$ cat config.mk
export PLATFORM = ihp-sg13g2
export DESIGN_NAME = cache_refill_ctrl
export DESIGN_NICKNAME = d
export VERILOG_FILES = /design/src/rtl/cache_pkg.sv /design/src/rtl/sat_counter.sv /design/src/rtl/cache_refill_ctrl.sv
export SDC_FILE = /design/constraint.sdc
export NUM_CORES = 1
export LEC_CHECK = 0
export BUFFER_PORTS_ARGS = -buffer_cell sg13g2_buf_2
export CELL_PAD_IN_SITES_DETAIL_PLACEMENT = 1
export CELL_PAD_IN_SITES_GLOBAL_PLACEMENT = 1
export CORE_ASPECT_RATIO = 1.5
export CORE_MARGIN = 25
export CORE_UTILIZATION = 35
export CTS_CLUSTER_DIAMETER = 30
export DETAILED_ROUTE_END_ITERATION = 7
export PLACE_DENSITY = 0.77
export SYNTH_ARGS = -nofsm -noshare
export SYNTH_HDL_FRONTEND = slang
export SYNTH_HIERARCHICAL = 1
export SYNTH_SLANG_ARGS = --single-unit
$ cat constraint.sdc
create_clock -name clk -period 1.71 [get_ports clk]
set_input_delay 0.2565 -clock clk [delete_from_list [all_inputs] [get_ports clk]]
set_output_delay 0.2565 -clock clk [all_outputs]
set_load 0.1 [all_outputs]
$ cat src/rtl/cache_pkg.sv
// Shared definitions for the cache refill controller: FSM state encodings,
// the default refill timeout and word-alignment helpers.
package cache_pkg;

    typedef logic [2:0] state_t;

    localparam logic [2:0] ST_IDLE = 3'd0;
    localparam logic [2:0] ST_REQ  = 3'd1;
    localparam logic [2:0] ST_WAIT = 3'd2;
    localparam logic [2:0] ST_FILL = 3'd3;
    localparam logic [2:0] ST_ERR  = 3'd4;

    localparam int TIMEOUT_DEFAULT = 255;
    localparam int TIMER_W         = 8;

    localparam logic [31:0] WORD_ADDR_MASK = 32'hFFFF_FFFC;

    function automatic logic [31:0] word_align(input logic [31:0] addr);
        return addr & WORD_ADDR_MASK;
    endfunction

endpackage

$ cat src/rtl/sat_counter.sv
// Event counter that sticks at all-ones instead of wrapping.
module sat_counter #(
    parameter int W = 16
) (
    input  logic         clk,
    input  logic         rst,
    input  logic         inc,
    output logic [W-1:0] count
);

    logic [W-1:0] count_q;
    logic [W-1:0] count_d;

    always_comb begin
        count_d = count_q;
        if (inc && (count_q != {W{1'b1}})) begin
            count_d = count_q + W'(1);
        end
    end

    always_ff @(posedge clk) begin
        if (rst) begin
            count_q <= '0;
        end else begin
            count_q <= count_d;
        end
    end

    assign count = count_q;

endmodule

$ cat src/rtl/cache_refill_ctrl.sv
// Blocking-load cache front end: serves hits directly and refills one word
// from backing memory on a miss, abandoning the refill after TIMEOUT cycles.
module cache_refill_ctrl
    import cache_pkg::*;
#(
    parameter int TIMEOUT = TIMEOUT_DEFAULT,
    parameter int CNT_W   = 16
) (
    input  logic             clk,
    input  logic             rst,
    input  logic             cpu_rd,
    input  logic [31:0]      cpu_addr,
    output logic             stall,
    output logic [31:0]      cpu_rdata,
    output logic             cpu_rdata_valid,
    input  logic             cache_hit,
    input  logic [31:0]      cache_rdata,
    output logic             fill_we,
    output logic [31:0]      fill_addr,
    output logic [31:0]      fill_data,
    output logic             mem_req_valid,
    input  logic             mem_req_ready,
    output logic [31:0]      mem_req_addr,
    input  logic             mem_rsp_valid,
    input  logic [31:0]      mem_rsp_data,
    output logic             err,
    output logic [CNT_W-1:0] hit_cnt,
    output logic [CNT_W-1:0] miss_cnt
);

    localparam logic [TIMER_W-1:0] TIMER_LAST = TIMER_W'(TIMEOUT - 1);

    state_t             state_q, state_d;
    logic [TIMER_W-1:0] timer_q, timer_d;
    logic [31:0]        addr_q, addr_d;
    logic [31:0]        rsp_q, rsp_d;
    logic [31:0]        rdata_q, rdata_d;
    logic               rvalid_q, rvalid_d;
    logic               hit_inc;
    logic               miss_inc;

    always_comb begin
        state_d  = state_q;
        timer_d  = timer_q;
        addr_d   = addr_q;
        rsp_d    = rsp_q;
        rdata_d  = rdata_q;
        rvalid_d = 1'b0;
        hit_inc  = 1'b0;
        miss_inc = 1'b0;
        case (state_q)
            ST_IDLE: begin
                if (cpu_rd) begin
                    if (cache_hit) begin
                        rdata_d  = cache_rdata;
                        rvalid_d = 1'b1;
                        hit_inc  = 1'b1;
                    end else begin
                        addr_d   = word_align(cpu_addr);
                        miss_inc = 1'b1;
                        state_d  = ST_REQ;
                    end
                end
            end
            ST_REQ: begin
                if (mem_req_ready) begin
                    timer_d = '0;
                    state_d = ST_WAIT;
                end
            end
            ST_WAIT: begin
                timer_d = timer_q + TIMER_W'(1);
                // A response in the final wait cycle still wins over the timeout.
                if (mem_rsp_valid) begin
                    rsp_d   = mem_rsp_data;
                    state_d = ST_FILL;
                end else if (timer_q == TIMER_LAST) begin
                    state_d = ST_ERR;
                end
            end
            ST_FILL: begin
                rdata_d  = rsp_q;
                rvalid_d = 1'b1;
                state_d  = ST_IDLE;
            end
            ST_ERR: begin
                rdata_d  = '0;
                rvalid_d = 1'b1;
                state_d  = ST_IDLE;
            end
            default: begin
                state_d = ST_IDLE;
            end
        endcase
    end

    always_ff @(posedge clk) begin
        if (rst) begin
            state_q  <= ST_IDLE;
            timer_q  <= '0;
            addr_q   <= '0;
            rsp_q    <= '0;
            rdata_q  <= '0;
            rvalid_q <= 1'b0;
        end else begin
            state_q  <= state_d;
            timer_q  <= timer_d;
            addr_q   <= addr_d;
            rsp_q    <= rsp_d;
            rdata_q  <= rdata_d;
            rvalid_q <= rvalid_d;
        end
    end

    logic [1:0]       cnt_inc;
    logic [CNT_W-1:0] cnt_val [2];

    assign cnt_inc = {miss_inc, hit_inc};

    genvar gi;
    generate
        for (gi = 0; gi < 2; gi++) begin : g_stat
            sat_counter #(
                .W(CNT_W)
            ) u_cnt (
                .clk   (clk),
                .rst   (rst),
                .inc   (cnt_inc[gi]),
                .count (cnt_val[gi])
            );
        end
    endgenerate

    assign hit_cnt  = cnt_val[0];
    assign miss_cnt = cnt_val[1];

    // Stall is raised in the miss cycle itself so the CPU holds its request.
    assign stall = ((state_q == ST_IDLE) && cpu_rd && !cache_hit) ||
                   (state_q == ST_REQ) || (state_q == ST_WAIT);

    assign mem_req_valid   = (state_q == ST_REQ);
    assign mem_req_addr    = addr_q;
    assign fill_we         = (state_q == ST_FILL);
    assign fill_addr       = addr_q;
    assign fill_data       = rsp_q;
    assign err             = (state_q == ST_ERR);
    assign cpu_rdata       = rdata_q;
    assign cpu_rdata_valid = rvalid_q;

endmodule

$ cat ihp-sg13g2_excerpts/config.mk
# Some lines of ihp-sg13g2/config.mk
# The design's config.mk overrides what is set with ?=.
export DONT_USE_CELLS += \
sg13g2_lgcp_1 \
sg13g2_sighold \
sg13g2_slgcp_1 \
sg13g2_dfrbp_2
export CORE_MARGIN ?= 17.5
export PLACE_DENSITY ?= 0.65
export MIN_ROUTING_LAYER    ?= Metal2
export MAX_ROUTING_LAYER    ?= Metal5
$ cat ihp-sg13g2_excerpts/tech.lef
# Some lines of ihp-sg13g2/lef/sg13g2_tech.lef
LAYER Metal2
  TYPE ROUTING ;
  DIRECTION VERTICAL ;
  PITCH 0.48 ;
  WIDTH 0.20 ;
END Metal2
LAYER Metal3
  TYPE ROUTING ;
  DIRECTION HORIZONTAL ;
  PITCH 0.42 ;
  WIDTH 0.20 ;
END Metal3
LAYER Metal4
  TYPE ROUTING ;
  DIRECTION VERTICAL ;
  PITCH 0.48 ;
  WIDTH 0.20 ;
END Metal4
LAYER Metal5
  TYPE ROUTING ;
  DIRECTION HORIZONTAL ;
  PITCH 0.42 ;
  WIDTH 0.20 ;
END Metal5
# Some lines of ihp-sg13g2/lef/sg13g2_stdcell.lef
SITE CoreSite
  CLASS CORE ;
  SIZE 0.48 BY 3.78 ;
END CoreSite
$ cat ihp-sg13g2_excerpts/setRC.tcl
# Some lines of ihp-sg13g2/setRC.tcl
# Resistance in kohm and capacitance in pF, per um of wire. Final timing uses extracted values instead.
set_layer_rc -layer Metal2 -resistance 2.53519E-03 -capacitance 1.69121E-04
set_layer_rc -layer Metal3 -resistance 1.54329E-03 -capacitance 1.82832E-04
set_layer_rc -layer Metal4 -resistance 6.31424E-04 -capacitance 1.66454E-04
set_layer_rc -layer Metal5 -resistance 6.84051E-04 -capacitance 8.57431E-05
set_wire_rc -signal -resistance 2.07259E-03 -capacitance 1.73072E-04
set_wire_rc -clock -resistance 2.48603E-03 -capacitance 1.44812E-04
$ cat ihp-sg13g2_excerpts/cells.lib
/* Excerpt of the cell library that the flow read, with its values unchanged. It holds, for a
   selection of cell families, the type with the most total area after synthesis of run 1. It also
   covers part of the worst setup path after synthesis of run 1. Delay tables are given for some
   arcs of that path, cut to the rows and columns near its slews and loads. Other cells, attributes
   and tables are omitted. */
/* ihp-sg13g2/lib/sg13g2_stdcell_typ_1p20V_25C.lib */
library (sg13g2_stdcell_typ_1p20V_25C) {
  delay_model : table_lookup;
  capacitive_load_unit (1,pf);
  leakage_power_unit : "1pW";
  time_unit : "1ns";
  voltage_unit : "1V";
  nom_temperature : 25;
  nom_voltage : 1.2;
  operating_conditions (sg13g2_stdcell_typ_1p20V_25C) {
    process : 1;
    temperature : 25;
    voltage : 1.2;
  }
  lu_table_template (TIMING_DELAY_7x7ds1) {
    variable_1 : input_net_transition;
    variable_2 : total_output_net_capacitance;
  }
  cell (sg13g2_a21oi_1) {
    area : 9.072;
    cell_leakage_power : 114.477;
    pin (Y) {
      direction : "output";
      function : "!((A1*A2)+B1)";
      max_capacitance : 0.3;
    }
    pin (A1) {
      direction : "input";
      capacitance : 0.00301392;
    }
    pin (A2) {
      direction : "input";
      capacitance : 0.00304949;
    }
    pin (B1) {
      direction : "input";
      capacitance : 0.00287829;
    }
  }
  cell (sg13g2_and2_1) {
    area : 9.072;
    pin (X) {
      direction : "output";
      function : "(A*B)";
      max_capacitance : 0.3;
      timing () {
        related_pin : "B";
        timing_sense : positive_unate;
        timing_type : combinational;
        cell_rise (TIMING_DELAY_7x7ds1) {
          index_1 ("0.0966, 0.174, 0.3294");
          index_2 ("0.0648, 0.108");
          values ( \
            "0.286705, 0.406499", \
            "0.309169, 0.428788", \
            "0.341977, 0.461873" \
          );
        }
      }
    }
    pin (A) {
      direction : "input";
      capacitance : 0.00254256;
    }
    pin (B) {
      direction : "input";
      capacitance : 0.00253612;
    }
  }
  cell (sg13g2_dfrbpq_1) {
    area : 48.9888;
    cell_leakage_power : 510.516;
    pin (Q) {
      direction : "output";
      function : "IQ";
      max_capacitance : 0.3;
      timing () {
        related_pin : "CLK";
        timing_sense : non_unate;
        timing_type : rising_edge;
        cell_fall (TIMING_DELAY_7x7ds1) {
          index_1 ("0.0186, 0.0966");
          index_2 ("0.001, 0.0234");
          values ( \
            "0.154285, 0.209118", \
            "0.191894, 0.246853" \
          );
        }
      }
    }
    pin (CLK) {
      direction : "input";
      capacitance : 0.00276968;
    }
    pin (D) {
      direction : "input";
      capacitance : 0.00141962;
    }
    pin (RESET_B) {
      direction : "input";
      capacitance : 0.00508666;
    }
    ff (IQ,IQN) {
      clear : "RESET_B'";
      clocked_on : "CLK";
      next_state : "D";
    }
  }
  cell (sg13g2_inv_1) {
    area : 5.4432;
    cell_leakage_power : 63.0032;
    pin (Y) {
      direction : "output";
      function : "!(A)";
      max_capacitance : 0.3;
    }
    pin (A) {
      direction : "input";
      capacitance : 0.00286745;
    }
  }
  cell (sg13g2_nand2_1) {
    area : 7.2576;
    cell_leakage_power : 81.2456;
    pin (Y) {
      direction : "output";
      function : "!(A*B)";
      max_capacitance : 0.3;
    }
    pin (A) {
      direction : "input";
      capacitance : 0.00288593;
    }
    pin (B) {
      direction : "input";
      capacitance : 0.00297812;
    }
  }
  cell (sg13g2_nor2_1) {
    area : 7.2576;
    pin (Y) {
      direction : "output";
      function : "!(A+B)";
      max_capacitance : 0.3;
      timing () {
        related_pin : "A";
        timing_sense : negative_unate;
        timing_type : combinational;
        cell_rise (TIMING_DELAY_7x7ds1) {
          index_1 ("0.0186, 0.0966");
          index_2 ("0.001, 0.0234");
          values ( \
            "0.0419479, 0.172917", \
            "0.0656106, 0.20404" \
          );
        }
      }
    }
    pin (A) {
      direction : "input";
      capacitance : 0.00304068;
    }
    pin (B) {
      direction : "input";
      capacitance : 0.00291906;
    }
  }
  cell (sg13g2_o21ai_1) {
    area : 9.072;
    cell_leakage_power : 126.64;
    pin (Y) {
      direction : "output";
      function : "!((A1+A2)*B1)";
      max_capacitance : 0.3;
    }
    pin (A1) {
      direction : "input";
      capacitance : 0.00337155;
    }
    pin (A2) {
      direction : "input";
      capacitance : 0.0033406;
    }
    pin (B1) {
      direction : "input";
      capacitance : 0.00320963;
    }
  }
  cell (sg13g2_or3_1) {
    area : 12.7008;
    pin (X) {
      direction : "output";
      function : "(A+B+C)";
      max_capacitance : 0.3;
      timing () {
        related_pin : "B";
        timing_sense : positive_unate;
        timing_type : combinational;
        cell_rise (TIMING_DELAY_7x7ds1) {
          index_1 ("0.174, 0.3294, 0.6408");
          index_2 ("0.0648, 0.108");
          values ( \
            "0.310164, 0.429851", \
            "0.349822, 0.469597", \
            "0.407926, 0.527219" \
          );
        }
      }
    }
    pin (A) {
      direction : "input";
      capacitance : 0.00259423;
    }
    pin (B) {
      direction : "input";
      capacitance : 0.00252763;
    }
    pin (C) {
      direction : "input";
      capacitance : 0.00240308;
    }
  }
}
# Word-level counts from Yosys, hierarchy flattened
# Cells that the tools add are included.
[totals]
regBits = 138
in_bits = 102
output_inout_bits = 165
elab_cells = 58
[classes]
addsub = 3
eq_ne = 12
muxes = 18
bitwise_logic = 1
reduce_logical = 16
[ops]
columns = ["cell", "n"]
rows = [
  ["$pmux W32 S3", 1],
  ["$mux W32", 2],
  ["$add A16 B1 Y16 const B", 2],
  ["$ne A16 B16 Y1 const B", 2],
  ["$pmux W8 S2", 1],
  ["$mux W3", 5],
  ["$pmux W3 S3", 1],
  ["$add A8 B1 Y8 const B", 1],
  ["$eq A8 B8 Y1 const B", 1],
  ["$mux W8", 1],
  ["$eq A3 B2 Y1 const B", 2],
  ["$mux W1", 6],
  ["$ne A2 B2 Y1 const B", 3],
  ["$reduce_and A3 Y1", 2],
  ["$logic_and A1 B1 Y1", 4],
  ["$reduce_and A2 Y1", 2],
  ["$reduce_and A4 Y1", 1],
  ["$eq A3 B1 Y1 const B", 1],
  ["$eq A3 B3 Y1 const B", 1],
  ["$logic_not A3 Y1", 1],
  ["$ne A3 B3 Y1 const B", 1],
  ["$reduce_bool A3 Y1", 1],
  ["$logic_or A1 B1 Y1", 2],
  ["$ne A2 B1 Y1 const B", 1],
  ["5 further kinds", 5],
]

# Depth between registers and ports, before layout
# Gate-level depths: netlist of run 1.
[depth]
word_depth = 5
mapped_depth = 10
mapped_depth_nobuf = 7

# Hierarchy
# The synthesis of run 1 kept the hierarchy.
[by_module_without_submodules]
columns = ["module", "n_inst", "cells_each", "area_each_um2", "seq_area_each_um2"]
rows = [
  ["cache_refill_ctrl", 1, 574, 9364.0, 5192.8],
  ["sat_counter", 2, 96, 1571.3, 783.8],
]

# Worst setup path before layout of run 1
# No wires, ideal clock.
[synth_path]
kind = "register to output"
from = "register state_q[2]"
to = "output port stall"
arrival_ps = 1207
t_required_ps = 1454
path_slack_ps = 247
stages_incl_launch_ff = 5
path_buffers = 1
path_cell_list = "dfrbpq_1 buf_4 nor2_1 and2_1 or3_1"
[synth_via]
word_cells_on_any_way = 7
[synth_lines]
columns = ["element", "line_no", "rtl"]
rows = [
  ["start: declaration", "cache_refill_ctrl.sv:33", "state_t state_q, state_d;"],
  ["start signal: assignment", "cache_refill_ctrl.sv:106", "state_q <= state_d;"],
  ["$eq A3 B1 Y1", "n/a", ""],
  ["named net mem_req_valid", "cache_refill_ctrl.sv:21", "output logic mem_req_valid,"],
  ["$logic_or A1 B1 Y1", "cache_refill_ctrl.sv:138", "assign stall = ((state_q == ST_IDLE) && cpu_rd && !cache_hit) ||"],
  ["$logic_or A1 B1 Y1", "cache_refill_ctrl.sv:139", "(state_q == ST_REQ) || (state_q == ST_WAIT);"],
  ["end: declaration", "cache_refill_ctrl.sv:13", "output logic stall,"],
]
# The timed path passes the listed nets, and every way through them passes these cells.

# Worst setup path after layout of run 1
[layout_path]
from = "register state_q[2]"
to = "output port stall"
[layout_via]
elab_chain_cells = 5
word_cells_on_any_way = 7
[layout_lines]
columns = ["element", "line_no"]
rows = [
  ["$logic_not A3 Y1", "cache_refill_ctrl.sv:138"],
  ["$logic_and A1 B1 Y1 (2 in series)", "cache_refill_ctrl.sv:138"],
  ["$logic_or A1 B1 Y1", "cache_refill_ctrl.sv:138"],
  ["$logic_or A1 B1 Y1 *", "cache_refill_ctrl.sv:139"],
]
# Mark *: on every way between the ends. The rest lies on a longest branch, timed or not.

# Cells and area after synthesis of run 1, for the excerpt's cell types
[synth_cells_by_type]
columns = ["cell_type", "n", "area_um2"]
rows = [
  ["dfrbpq_1", 138, 6760.5],
  ["a21oi_1", 99, 898.1],
  ["nand2_1", 105, 762.0],
  ["o21ai_1", 60, 544.3],
  ["inv_1", 82, 446.3],
  ["nor2_1", 19, 137.9],
  ["and2_1", 12, 108.9],
  ["or3_1", 1, 12.7],
  ["other types (31)", 250, 2835.8],
  ["all cells", 766, 12506.5],
]

# Worst setup path after synthesis of run 1, arc by arc
# No wires, ideal clock.
[synth_path_start]
kind = "register to output"
launch_clock_arrival_ns = 0.0000
[synth_arcs]
columns = ["cell_type", "arc", "edge_in_out", "input_transition_ns", "load_cap_pF", "arc_delay_ns", "t_out_ns"]
rows = [
  ["dfrbpq_1", "CLK -> Q", "rise -> fall", 0.0000, 0.0036, 0.1515, 0.1515],
  ["buf_4", "A -> X", "fall -> fall", 0.0218, 0.0278, 0.0826, 0.2341],
  ["nor2_1", "A -> Y", "fall -> rise", 0.0360, 0.0116, 0.1102, 0.3443],
  ["and2_1", "B -> X", "rise -> rise", 0.1191, 0.1026, 0.3979, 0.7422],
  ["or3_1", "B -> X", "rise -> rise", 0.4230, 0.1000, 0.4648, 1.2070],
]
[synth_capture]
arrival_ns = 1.2070
t_required_ns = 1.4535
path_slack_ns = 0.2465

==> impl_metrics.prom, run 1 <==
# TYPE chip_impl_metric gauge
chip_impl_info{name="synth_top_flop_cell",value="sg13g2_dfrbpq_1"} 1
chip_impl_metric{name="grt_pass1_wl",unit="um"} 48700
chip_impl_metric{name="post_drt_wl_per_cell",unit="um"} 27.0
chip_impl_metric{name="timing.max_cap.violations",unit=""} 0
chip_impl_info{name="critical_path.slowest_cell",value="sg13g2_dfrbpq_1"} 1
chip_impl_metric{name="gp_routability_congestion",unit=""} 0.566
chip_impl_info{name="run_status",value="complete, but fails checks"} 1
chip_impl_metric{name="synth-warning-count",unit=""} 5
chip_impl_info{name="clock_tree.root_cell",value="sg13g2_buf_8"} 1
chip_impl_metric{name="drc",unit=""} 0
chip_impl_metric{name="vias",unit=""} 6300
chip_impl_metric{name="die-area",unit="um^2"} 57500
chip_impl_metric{name="tritoncts_num_sinks",unit=""} 138
chip_impl_metric{name="layout-drive-gt1-share",unit="%"} 27.6
chip_impl_info{name="setup.worst_path.end_class",value="output port"} 1
chip_impl_metric{name="cp_max_fo",unit=""} 7
chip_impl_metric{name="boundaryPins",unit=""} 267
chip_impl_metric{name="vias_in_the_first_global_route",unit=""} 6679
chip_impl_metric{name="finalWirelength",unit="um"} 32800
chip_impl_metric{name="longest_clk_path_bufs",unit=""} 3
chip_impl_metric{name="syn-instance-count",unit=""} 766
chip_impl_metric{name="placementRows",unit=""} 60
chip_impl_metric{name="cts_resized",unit=""} 0
chip_impl_metric{name="timing_hold_violations_final",unit=""} 0
chip_impl_metric{name="tritoncts_buffer_count",unit=""} 49
chip_impl_metric{name="seq_area_frac_synth",unit="%"} 54.1
chip_impl_metric{name="final.fill_count",unit=""} 2498
chip_impl_metric{name="p_leak",unit="nW"} 1080
chip_impl_info{name="layout_common_cells",value="sg13g2_buf_2, sg13g2_dfrbpq_1, sg13g2_tiehi"} 1
chip_impl_metric{name="max_stage_delay",unit="ps"} 240
chip_impl_metric{name="diodes",unit=""} 0
chip_impl_metric{name="synth.lib_cells_used.distinct",unit=""} 39
chip_impl_metric{name="taps",unit=""} 0
chip_impl_metric{name="worst_ir_drop_vdd",unit="V"} 0.00749
chip_impl_info{name="tritoncts",value="built"} 1
chip_impl_metric{name="crit_required",unit="ps"} 1450
chip_impl_metric{name="critical_path_arrival",unit="ps"} 1270
chip_impl_metric{name="htree_levels",unit=""} 5
chip_impl_metric{name="synth.ff_latch_count",unit=""} 138
chip_impl_metric{name="start_util",unit="%"} 35.9
chip_impl_metric{name="die_w",unit="um"} 204
chip_impl_metric{name="final.period_utilization",unit="%"} 89.0
chip_impl_metric{name="area.growth.synth_to_final",unit="%"} 37.1
chip_impl_metric{name="clkSlewWorstSetupHoldPaths",unit="ps"} 30
chip_impl_info{name="worst_setup_path_start_kind",value="flop"} 1
chip_impl_metric{name="clock_power_share",unit="%"} 41.8
chip_impl_metric{name="finalNetCount",unit=""} 1306
chip_impl_metric{name="routed_length_on_metal2",unit="um"} 18300
chip_impl_metric{name="postCtsSetupRepairBufs",unit=""} 0
chip_impl_metric{name="power.share.combinational",unit="%"} 10.1
chip_impl_info{name="highest-signal-layer",value="Metal4"} 1
chip_impl_metric{name="p_seq_share",unit="%"} 48.1
chip_impl_metric{name="detail_route.iter0.violations",unit=""} 246
chip_impl_info{name="violations",value="max-fanout violations"} 1
chip_impl_info{name="setup_repair_after_global_routing_missed_its_margin",value="no"} 1
chip_impl_metric{name="core_area",unit="um^2"} 34800
chip_impl_metric{name="groute.usage.overall",unit="%"} 7.40
chip_impl_info{name="mostFrequentLayoutCell",value="sg13g2_buf_2"} 1
chip_impl_metric{name="cts_hold_buffers_added",unit=""} 0
chip_impl_metric{name="fin_tns_setup",unit="ps"} 0
chip_impl_metric{name="insertion_delay",unit="ps"} 370
chip_impl_metric{name="max_clock_freq",unit="GHz"} 0.657
chip_impl_metric{name="fanout_violations",unit=""} 1
chip_impl_metric{name="syn_avg_cell_area",unit="um^2"} 16.3
chip_impl_metric{name="place_area",unit="um^2"} 15600
chip_impl_metric{name="post_synth_instance_area",unit="um^2"} 12500
chip_impl_metric{name="wl_metal3",unit="um"} 14200
chip_impl_metric{name="io_buffers",unit=""} 260
chip_impl_metric{name="chipHeight",unit="um"} 282
chip_impl_info{name="hp-class",value="in -> reg"} 1
chip_impl_info{name="cp_cell_sequence",value="nor3_2 -> nand3b_1 -> inv_4 -> or3_1 -> buf_16"} 1
chip_impl_metric{name="power_density",unit="nW/um^2"} 553
chip_impl_info{name="path_class",value="reg -> out"} 1
chip_impl_metric{name="overflow",unit=""} 0
chip_impl_metric{name="finalMaxSlewViolations",unit=""} 0
chip_impl_metric{name="drt_first_pass_iters",unit=""} 4
chip_impl_metric{name="power_report.internal_total",unit="mW"} 7.51
chip_impl_metric{name="power.share.switching",unit="%"} 20.7
chip_impl_metric{name="antenna_found_initial",unit=""} 0
chip_impl_metric{name="vias_per_cell",unit=""} 5.20
chip_impl_metric{name="tightestPinTransition",unit="ps"} 303
chip_impl_metric{name="dp_hpwl",unit="um"} 26600
chip_impl_metric{name="fin_skew",unit="ps"} 4.55
chip_impl_metric{name="stdcell_area",unit="um^2"} 17100
chip_impl_metric{name="antenna_violation_net_count_after_detailed_routing",unit=""} 0
chip_impl_metric{name="routed-wl-metal4",unit="um"} 240
chip_impl_metric{name="pin_count_of_the_biggest_net_entering_global_routing",unit=""} 17
chip_impl_metric{name="switching_power",unit="mW"} 1.96
chip_impl_metric{name="timing.max_slew.rel_slack",unit="%"} 87.9
chip_impl_metric{name="timing.final.crit_period",unit="ps"} 1520
chip_impl_metric{name="setup_viol",unit=""} 0
-- stage by stage --
stage / std cells / util (%) / hold slack, ps / total power [mW] / setup WS [ps]
floorplan: 904 / - / 275 / 5.30 / 247
detailed placement: 1153 / 44.7 / 289 / 5.55 / 270
CTS: 1212 / 49.2 / 30.6 / 9.54 / 142
finish: 1212 / 49.2 / 61.8 / 9.47 / 188
global placement: 1153 / 44.7 / 287 / 5.54 / 293
global route: 1212 / 49.2 / 24.6 / 9.76 / 73.9
-- registers in the layout, indices dropped and copies added, names as in the netlist --
| signal | cells |
|---|---|
| cpu_rdata | 32 |
| fill_data | 32 |
| g_stat.u_cnt/count | 32 |
| fill_addr | 30 |
| timer_q | 8 |
| state_q | 3 |
| cpu_rdata_valid | 1 |
-- critical path, delay by kind of cell (launching register included) --
kind	cells	cell delay [ps]
buffers and inverters	2	180
and+or+nand+nor	3	490
DFF	1	240
-- cell usage after synthesis (2+ instances only) --
cell | number | area (um^2)
sg13g2_nor3_1 | 8 | 72.6
sg13g2_dfrbpq_1 | 138 | 6760
sg13g2_buf_8 | 13 | 307
sg13g2_and2_1 | 12 | 109
sg13g2_nor3_2 | 6 | 98.0
sg13g2_or3_2 | 2 | 29.0
sg13g2_buf_2 | 12 | 109
sg13g2_a21oi_1 | 99 | 898
sg13g2_buf_1 | 49 | 356
sg13g2_and3_1 | 5 | 63.5
sg13g2_or2_2 | 2 | 21.8
sg13g2_nor2_2 | 2 | 21.8
sg13g2_tiehi | 3 | 21.8
sg13g2_nor2b_1 | 11 | 99.8
sg13g2_o21ai_1 | 60 | 544
sg13g2_nor4_2 | 3 | 65.3
sg13g2_a221oi_1 | 33 | 479
sg13g2_nor4_1 | 5 | 54.4
sg13g2_nor2_1 | 19 | 138
sg13g2_nand2_1 | 105 | 762
sg13g2_nand3_1 | 16 | 145
sg13g2_nand2_2 | 3 | 32.7
sg13g2_a22oi_1 | 3 | 32.5
sg13g2_mux2_1 | 6 | 109
sg13g2_nand3b_1 | 4 | 50.8
sg13g2_nand2b_1 | 35 | 318
sg13g2_nand4_1 | 13 | 142
sg13g2_a21o_1 | 2 | 25.4
sg13g2_inv_1 | 82 | 446
sg13g2_and4_1 | 6 | 87.1
-- routing by layer --
layer / vias to the layer above / global-route usage, %
Metal1: 3414 / -
Metal2: 2840 / 19.0
Metal3: 46 / 11.4
Metal4: 0 / 0
Metal5: - / 0
-- power groups by stage --
stage                     Combinational (mW)  Sequential (mW)  Clock (mW)
after floorplan                        0.382             4.92           0
after global placement                 0.953             4.58           0
after detailed placement               0.960             4.59           0
after CTS                              0.964             4.55        4.02
after global routing                    1.02             4.56        4.18
final                                  0.961             4.55        3.96
-- layout make-up --
cell class                 instances  area, um^2  share of cell area, %
tie                              142        1030                   6.01
clock buffer                      49        1500                   8.77
timing repair buffer             324        2860                   16.7
multi-input combinational        465        4470                   26.1
sequential                       138        6760                   39.4
clock inverter                    10        54.4                  0.317
inverter                          84         464                   2.71
-- kinds of logic after synthesis --
kind of cell,count (synthesis),share of synthesized area [%]
simple gates,260,18.8
compound gates,198,15.9
buf+inv,159,10.0
other cells,4,0.232
mux,6,0.870
xor+xnor,1,0.116
flops,138,54.1
-- worst paths after layout --
path | cells after the start | slack, ps | to | start
worst min-delay path | 3 | 60 | fill_addr[5] | cpu_addr[5]
worst min register to register | 2 | 300 | cpu_rdata[23] | cpu_rdata[23]
worst max register to register | 6 | 270 | g_stat[0].u_cnt/count[9] | state_q[2]
worst max-delay path | 5 | 190 | stall | state_q[2]
No activity file was read; power rests on OpenSTA's default activity.
==> inputs of run 2 (changes only) <==
CORE_UTILIZATION = 25   (was 35)
PLACE_DENSITY = 0.59   (was 0.77)
TNS_END_PERCENT = 20   (was not set)
==> impl_metrics.prom, run 2 (synthesis gave the netlist of run 1 again) <==
# TYPE chip_impl_metric gauge
chip_impl_metric{name="placementRows",unit=""} 72
chip_impl_metric{name="drt_first_pass_iters",unit=""} 4
chip_impl_metric{name="critical_path_arrival",unit="ps"} 1320
chip_impl_metric{name="routed_length_on_metal2",unit="um"} 19500
chip_impl_metric{name="count_of_buffer_and_inverter_cells_on_the_critical_path",unit=""} 3
chip_impl_metric{name="setup_viol",unit=""} 0
chip_impl_metric{name="finalWirelength",unit="um"} 34900
chip_impl_info{name="critical_path.top_delay_family",value="simple AND/OR/NAND/NOR gates"} 1
chip_impl_metric{name="vias_in_the_first_global_route",unit=""} 6857
chip_impl_metric{name="boundaryPins",unit=""} 267
chip_impl_metric{name="area.growth.synth_to_final",unit="%"} 41.6
chip_impl_metric{name="cp_max_fo",unit=""} 8
chip_impl_info{name="path_class",value="reg -> out"} 1
chip_impl_metric{name="vias",unit=""} 6374
chip_impl_info{name="violations",value="max-fanout violations"} 1
chip_impl_metric{name="postLayoutCoreUtil",unit="%"} 35.8
chip_impl_metric{name="dp_hpwl",unit="um"} 28300
chip_impl_metric{name="die_w",unit="um"} 233
chip_impl_info{name="layout_common_cells",value="sg13g2_buf_2, sg13g2_dfrbpq_1, sg13g2_tiehi"} 1
chip_impl_metric{name="finalNetCount",unit=""} 1338
chip_impl_info{name="setup_repair_after_global_routing_missed_its_margin",value="no"} 1
chip_impl_metric{name="final.fill_count",unit=""} 3625
chip_impl_metric{name="layout-drive-gt1-share",unit="%"} 27.7
chip_impl_metric{name="io_buffers",unit=""} 260
chip_impl_metric{name="timing.final.crit_period",unit="ps"} 1580
chip_impl_metric{name="finalMaxSlewViolations",unit=""} 0
chip_impl_metric{name="worst_reg_to_reg_cells",unit=""} 7
chip_impl_metric{name="max_stage_delay",unit="ps"} 230
chip_impl_metric{name="worstHoldPathCells",unit=""} 3
chip_impl_metric{name="chipHeight",unit="um"} 324
chip_impl_metric{name="final.period_utilization",unit="%"} 92.2
chip_impl_metric{name="taps",unit=""} 0
chip_impl_metric{name="routed-wl-metal4",unit="um"} 304
chip_impl_info{name="setup.worst_path.end_class",value="output port"} 1
chip_impl_metric{name="tritoncts_buffer_count",unit=""} 49
chip_impl_metric{name="max_clock_freq",unit="GHz"} 0.634
chip_impl_metric{name="timing_hold_violations_final",unit=""} 0
chip_impl_metric{name="start_util",unit="%"} 25.3
chip_impl_info{name="whs_endpoint",value="fill_data[7]"} 1
chip_impl_metric{name="drc",unit=""} 0
chip_impl_metric{name="antenna_found_initial",unit=""} 0
chip_impl_metric{name="setup.reg_to_reg.worst_slack",unit="ps"} 240
chip_impl_info{name="clock_tree.root_cell",value="sg13g2_buf_8"} 1
chip_impl_info{name="cp_cell_sequence",value="nor3_2 -> nand3b_1 -> buf_4 -> inv_4 -> or3_1 -> buf_16"} 1
chip_impl_info{name="r2r-end",value="g_stat[0].u_cnt/count[9]"} 1
chip_impl_info{name="tritoncts",value="built"} 1
chip_impl_metric{name="fin_skew",unit="ps"} 10.7
chip_impl_metric{name="pin_count_of_the_biggest_net_entering_global_routing",unit=""} 17
chip_impl_metric{name="groute.usage.overall",unit="%"} 6.13
chip_impl_metric{name="timing.max_slew.rel_slack",unit="%"} 84.3
chip_impl_metric{name="tightestPinTransition",unit="ps"} 394
chip_impl_metric{name="cts_resized",unit=""} 0
chip_impl_metric{name="worst_hold_slack",unit="ps"} 49.8
chip_impl_metric{name="insertion_delay",unit="ps"} 380
chip_impl_metric{name="clkSlewWorstSetupHoldPaths",unit="ps"} 30
chip_impl_info{name="worst_setup_path_start_kind",value="flop"} 1
chip_impl_metric{name="crit_required",unit="ps"} 1450
chip_impl_metric{name="vias_per_cell",unit=""} 5.12
chip_impl_metric{name="wl_metal3",unit="um"} 15100
chip_impl_metric{name="grt_pass1_wl",unit="um"} 51100
chip_impl_metric{name="tritoncts_num_sinks",unit=""} 138
chip_impl_metric{name="fin_tns_setup",unit="ps"} 0
chip_impl_metric{name="diodes",unit=""} 0
chip_impl_metric{name="htree_levels",unit=""} 5
chip_impl_metric{name="die-area",unit="um^2"} 75400
chip_impl_metric{name="p_leak",unit="nW"} 1980
chip_impl_metric{name="worst_ir_drop_vdd",unit="V"} 0.00599
chip_impl_info{name="hp-start",value="mem_rsp_data[7]"} 1
chip_impl_info{name="run_status",value="complete, but fails checks"} 1
chip_impl_metric{name="fanout_violations",unit=""} 1
chip_impl_metric{name="gp_routability_congestion",unit=""} 0.546
chip_impl_metric{name="detail_route.iter0.violations",unit=""} 285
chip_impl_metric{name="post_drt_wl_per_cell",unit="um"} 28.1
chip_impl_info{name="mostFrequentLayoutCell",value="sg13g2_buf_2"} 1
chip_impl_info{name="hp-class",value="in -> reg"} 1
chip_impl_info{name="critical_path.slowest_cell",value="sg13g2_dfrbpq_1"} 1
chip_impl_metric{name="core_area",unit="um^2"} 49500
chip_impl_metric{name="power_density",unit="nW/um^2"} 540
chip_impl_metric{name="antenna_violation_net_count_after_detailed_routing",unit=""} 0
chip_impl_metric{name="overflow",unit=""} 0
chip_impl_info{name="worst_r2r_startpoint",value="state_q[0]"} 1
chip_impl_metric{name="longest_clk_path_bufs",unit=""} 3
chip_impl_metric{name="timing.max_cap.violations",unit=""} 0
-- run 2: cell types whose count changed in the layout (fill, tap and decap cells not counted), sizes merged --
cell / change
buf: +10
dlygate4sd3: +22
-- run 2: layer usage --
layer	share of wire, %	GRT usage, %	up-vias
Metal1	-	-	3485
Metal2	56	15.6	2858
Metal3	43	9.40	31
Metal4	0.87	0.210	0
Metal5	0	0	-
-- run 2: area by class of cell --
cell class	instances	area, um^2	area share (%)
clock buffers	49	1500	8.49
inverters	84	464	2.62
tie cells	142	1030	5.82
clock inverters	10	54.4	0.307
multi-input cells	465	4470	25.2
repair buffers	356	3430	19.4
flip-flops and latches	138	6760	38.2
-- run 2: metrics by stage --
step / area (um^2) / setup WS (ps) / power (mW) / std cells
floorplan: 13500 / 247 / 5.30 / 904
global placement: 15700 / 259 / 5.56 / 1156
detailed placement: 15700 / 247 / 5.57 / 1156
CTS: 17300 / 55.7 / 9.63 / 1215
global route: 17700 / 15.9 / 9.92 / 1244
finish: 17700 / 134 / 9.57 / 1244
-- run 2: worst max path at each step --
stage                     startpoint             to  slack [ps]  cells past startpoint
after floorplan           state_q[2]          stall         250                      4
after global placement    state_q[2]   fill_addr[8]         260                      8
after detailed placement  state_q[2]  fill_addr[12]         250                      8
after CTS                 state_q[2]          stall          60                      6
after global routing      state_q[2]          stall          20                      6
final                     state_q[0]          stall         130                      6
-- run 2: what timing repair did --
action / in CTS / in global routing
setup endpoints to repair: 0 / 1
endpoints found under the hold margin: 0 / 22
setup buffers: 0 / 7
hold buffers: 0 / 22
-- run 2: where the power goes --
part / internal (mW) / total [mW] / switching [mW]
logic: 0.251 / 1.01 / 0.756
clock network: 2.79 / 4.01 / 1.21
registers: 4.51 / 4.55 / 0.0452
total: 7.55 / 9.57 / 2.02
-- run 2: worst reg2reg max path: stages (launching register included) --
cell             delay, ps
sg13g2_dfrbpq_1        230
sg13g2_nor3_2          160
sg13g2_buf_1           100
sg13g2_and3_1          190
sg13g2_nand2_1         170
sg13g2_nor3_2          190
sg13g2_nand3b_1        170
sg13g2_mux2_1          160
==> inputs of run 3 (changes only) <==
PLACE_DENSITY = 0.52   (was 0.59)
==> impl_metrics.prom, run 3 (synthesis gave the netlist of run 1 again) <==
# TYPE chip_impl_metric gauge
chip_impl_metric{name="timing.final.crit_period",unit="ps"} 1590
chip_impl_info{name="violations",value="max-fanout violations"} 1
chip_impl_info{name="clock_tree.root_cell",value="sg13g2_buf_8"} 1
chip_impl_metric{name="io_buffers",unit=""} 260
chip_impl_metric{name="start_util",unit="%"} 25.3
chip_impl_metric{name="final.fill_count",unit=""} 3622
chip_impl_metric{name="post_drt_wl_per_cell",unit="um"} 28.8
chip_impl_metric{name="area.growth.synth_to_final",unit="%"} 37.6
chip_impl_metric{name="groute.usage.overall",unit="%"} 6.23
chip_impl_info{name="globalRoute.busiestLayer",value="Metal2"} 1
chip_impl_metric{name="finalMaxSlewViolations",unit=""} 0
chip_impl_metric{name="grt.metal2_usage",unit="%"} 15.2
chip_impl_metric{name="detail_route.iter0.violations",unit=""} 270
chip_impl_metric{name="diodes",unit=""} 0
chip_impl_metric{name="pin_count_of_the_biggest_net_entering_global_routing",unit=""} 17
chip_impl_metric{name="overflow",unit=""} 0
chip_impl_metric{name="finalNonFillerCells",unit=""} 1215
chip_impl_metric{name="worstHoldPathCells",unit=""} 3
chip_impl_metric{name="metal4_track_demand_over_resource_in_global_routing",unit="%"} 0
chip_impl_metric{name="dp_cells",unit=""} 1154
chip_impl_info{name="tritoncts",value="built"} 1
chip_impl_metric{name="die_w",unit="um"} 233
chip_impl_metric{name="fanout_violations",unit=""} 1
chip_impl_metric{name="tritoncts_num_sinks",unit=""} 138
chip_impl_metric{name="postLayoutCoreUtil",unit="%"} 34.8
chip_impl_metric{name="p_leak",unit="nW"} 2010
chip_impl_metric{name="finalNetCount",unit=""} 1309
chip_impl_metric{name="longest_clk_path_bufs",unit=""} 3
chip_impl_metric{name="placementRows",unit=""} 72
chip_impl_metric{name="max_clock_freq",unit="GHz"} 0.629
chip_impl_metric{name="max_stage_delay",unit="ps"} 220
chip_impl_metric{name="cp_max_fo",unit=""} 8
chip_impl_info{name="mostFrequentLayoutCell",value="sg13g2_buf_2"} 1
chip_impl_info{name="hp-start",value="mem_rsp_data[11]"} 1
chip_impl_info{name="critical_path.slowest_cell",value="sg13g2_dfrbpq_1"} 1
chip_impl_metric{name="antenna_violation_net_count_after_detailed_routing",unit=""} 0
chip_impl_metric{name="core_area",unit="um^2"} 49500
chip_impl_metric{name="worst_reg_to_reg_cells",unit=""} 7
chip_impl_metric{name="timing.max_cap.violations",unit=""} 0
chip_impl_metric{name="die-area",unit="um^2"} 75400
chip_impl_metric{name="critical_path_arrival",unit="ps"} 1330
chip_impl_info{name="cp_cell_sequence",value="nor3_2 -> nand3b_1 -> buf_4 -> inv_4 -> buf_4 -> or3_1 -> buf_16"} 1
chip_impl_metric{name="taps",unit=""} 0
chip_impl_metric{name="drc",unit=""} 0
chip_impl_metric{name="vias",unit=""} 6282
chip_impl_metric{name="setup_viol",unit=""} 0
chip_impl_metric{name="boundaryPins",unit=""} 267
chip_impl_metric{name="vias_in_the_first_global_route",unit=""} 7067
chip_impl_metric{name="layout-drive-gt1-share",unit="%"} 28.1
chip_impl_metric{name="gp_routability_congestion",unit=""} 0.549
chip_impl_info{name="r2r-end",value="g_stat[0].u_cnt/count[9]"} 1
chip_impl_info{name="setup_repair_after_global_routing_missed_its_margin",value="no"} 1
chip_impl_metric{name="htree_levels",unit=""} 5
chip_impl_metric{name="grt_use_metal3",unit="%"} 10.3
chip_impl_metric{name="chipHeight",unit="um"} 324
chip_impl_metric{name="grt_pass1_wl",unit="um"} 51900
chip_impl_info{name="hp-class",value="in -> reg"} 1
chip_impl_metric{name="fin_skew",unit="ps"} 7.25
chip_impl_metric{name="crit_required",unit="ps"} 1450
chip_impl_info{name="run_status",value="complete, but fails checks"} 1
chip_impl_metric{name="antenna_found_initial",unit=""} 0
chip_impl_metric{name="fin_tns_setup",unit="ps"} 0
chip_impl_info{name="setup.worst_path.end_class",value="output port"} 1
chip_impl_info{name="whs_endpoint",value="fill_data[11]"} 1
chip_impl_metric{name="place_area",unit="um^2"} 15600
chip_impl_metric{name="tightestPinTransition",unit="ps"} 283
chip_impl_metric{name="vias_per_cell",unit=""} 5.17
chip_impl_metric{name="final.period_utilization",unit="%"} 92.9
chip_impl_metric{name="drt_first_pass_iters",unit=""} 4
chip_impl_info{name="layout_common_cells",value="sg13g2_buf_2, sg13g2_tiehi, sg13g2_dfrbpq_1"} 1
chip_impl_metric{name="cts_hold_buffers_added",unit=""} 0
chip_impl_metric{name="setup.reg_to_reg.worst_slack",unit="ps"} 230
chip_impl_metric{name="stdcell_area",unit="um^2"} 17200
chip_impl_metric{name="finalWirelength",unit="um"} 34900
chip_impl_metric{name="tritoncts_buffer_count",unit=""} 49
chip_impl_metric{name="clkSlewWorstSetupHoldPaths",unit="ps"} 30
chip_impl_metric{name="timing.max_slew.rel_slack",unit="%"} 88.7
chip_impl_metric{name="timing_hold_violations_final",unit=""} 0
chip_impl_info{name="worst_r2r_startpoint",value="state_q[1]"} 1
chip_impl_metric{name="power_density",unit="nW/um^2"} 553
chip_impl_metric{name="worst_ir_drop_vdd",unit="V"} 0.00650
chip_impl_info{name="worst_setup_path_start_kind",value="flop"} 1
chip_impl_info{name="path_class",value="reg -> out"} 1
chip_impl_metric{name="insertion_delay",unit="ps"} 380
chip_impl_info{name="cp_most_frequent_cell",value="sg13g2_buf_4"} 1
chip_impl_metric{name="dp_hpwl",unit="um"} 28600
## run 3: how the worst max path moves through the flow
stage | startpoint | end | slack (ps) | depth (start not counted)
floorplan | state_q[2] | stall | 250 | 4
global placement | state_q[2] | stall | 270 | 6
detailed placement | state_q[2] | g_stat[1].u_cnt/count[9] | 240 | 7
CTS | state_q[2] | stall | 30 | 7
global route | state_q[1] | stall | 20 | 7
finish | state_q[1] | stall | 120 | 7
## run 3: layout make-up
| type | instances | area [um^2] | area share (%) |
|---|---|---|---|
| multi-input cells | 465 | 4470 | 26.0 |
| inverters | 84 | 464 | 2.70 |
| clock buffers | 49 | 1500 | 8.74 |
| clock inverters | 10 | 54.4 | 0.316 |
| flip-flops and latches | 138 | 6760 | 39.3 |
| tie cells | 142 | 1030 | 5.99 |
| repair buffers | 327 | 2920 | 17.0 |
## run 3: stage by stage
step	hold slack [ps]	worst slack (ps)	power [mW]
2_1_floorplan	275	247	5.30
3_3_place_gp	288	267	5.56
3_5_place_dp	291	238	5.56
4_1_cts	7.17	30.9	9.63
5_1_grt	0.0283	21.0	9.88
6_report	47.5	121	9.52
## run 3: per-layer routing
metal | routed length (um) | part of all wire, % | vias to the layer above
Metal4 | 297 | 0.85 | 2
Metal5 | 3 | 0.0086 | -
Metal1 | - | - | 3434
Metal3 | 16200 | 46 | 38
Metal2 | 18400 | 53 | 2808
## run 3: what timing repair did
item,in CTS,in global routing
endpoints found under the setup margin,1,1
pin swaps,3,1
setup buffers,2,0
gates resized for setup,1,3
## run 3: where the power goes
part / internal, mW / switching (mW)
sequential: 4.51 / 0.0444
combinational: 0.220 / 0.746
clock: 2.79 / 1.21
total: 7.52 / 2.00
## run 3: critical path, delay by kind of cell (launching register included)
kind,cells,cell delay (ps)
flops,1,220
buf+inv,4,370
simple gates,3,380
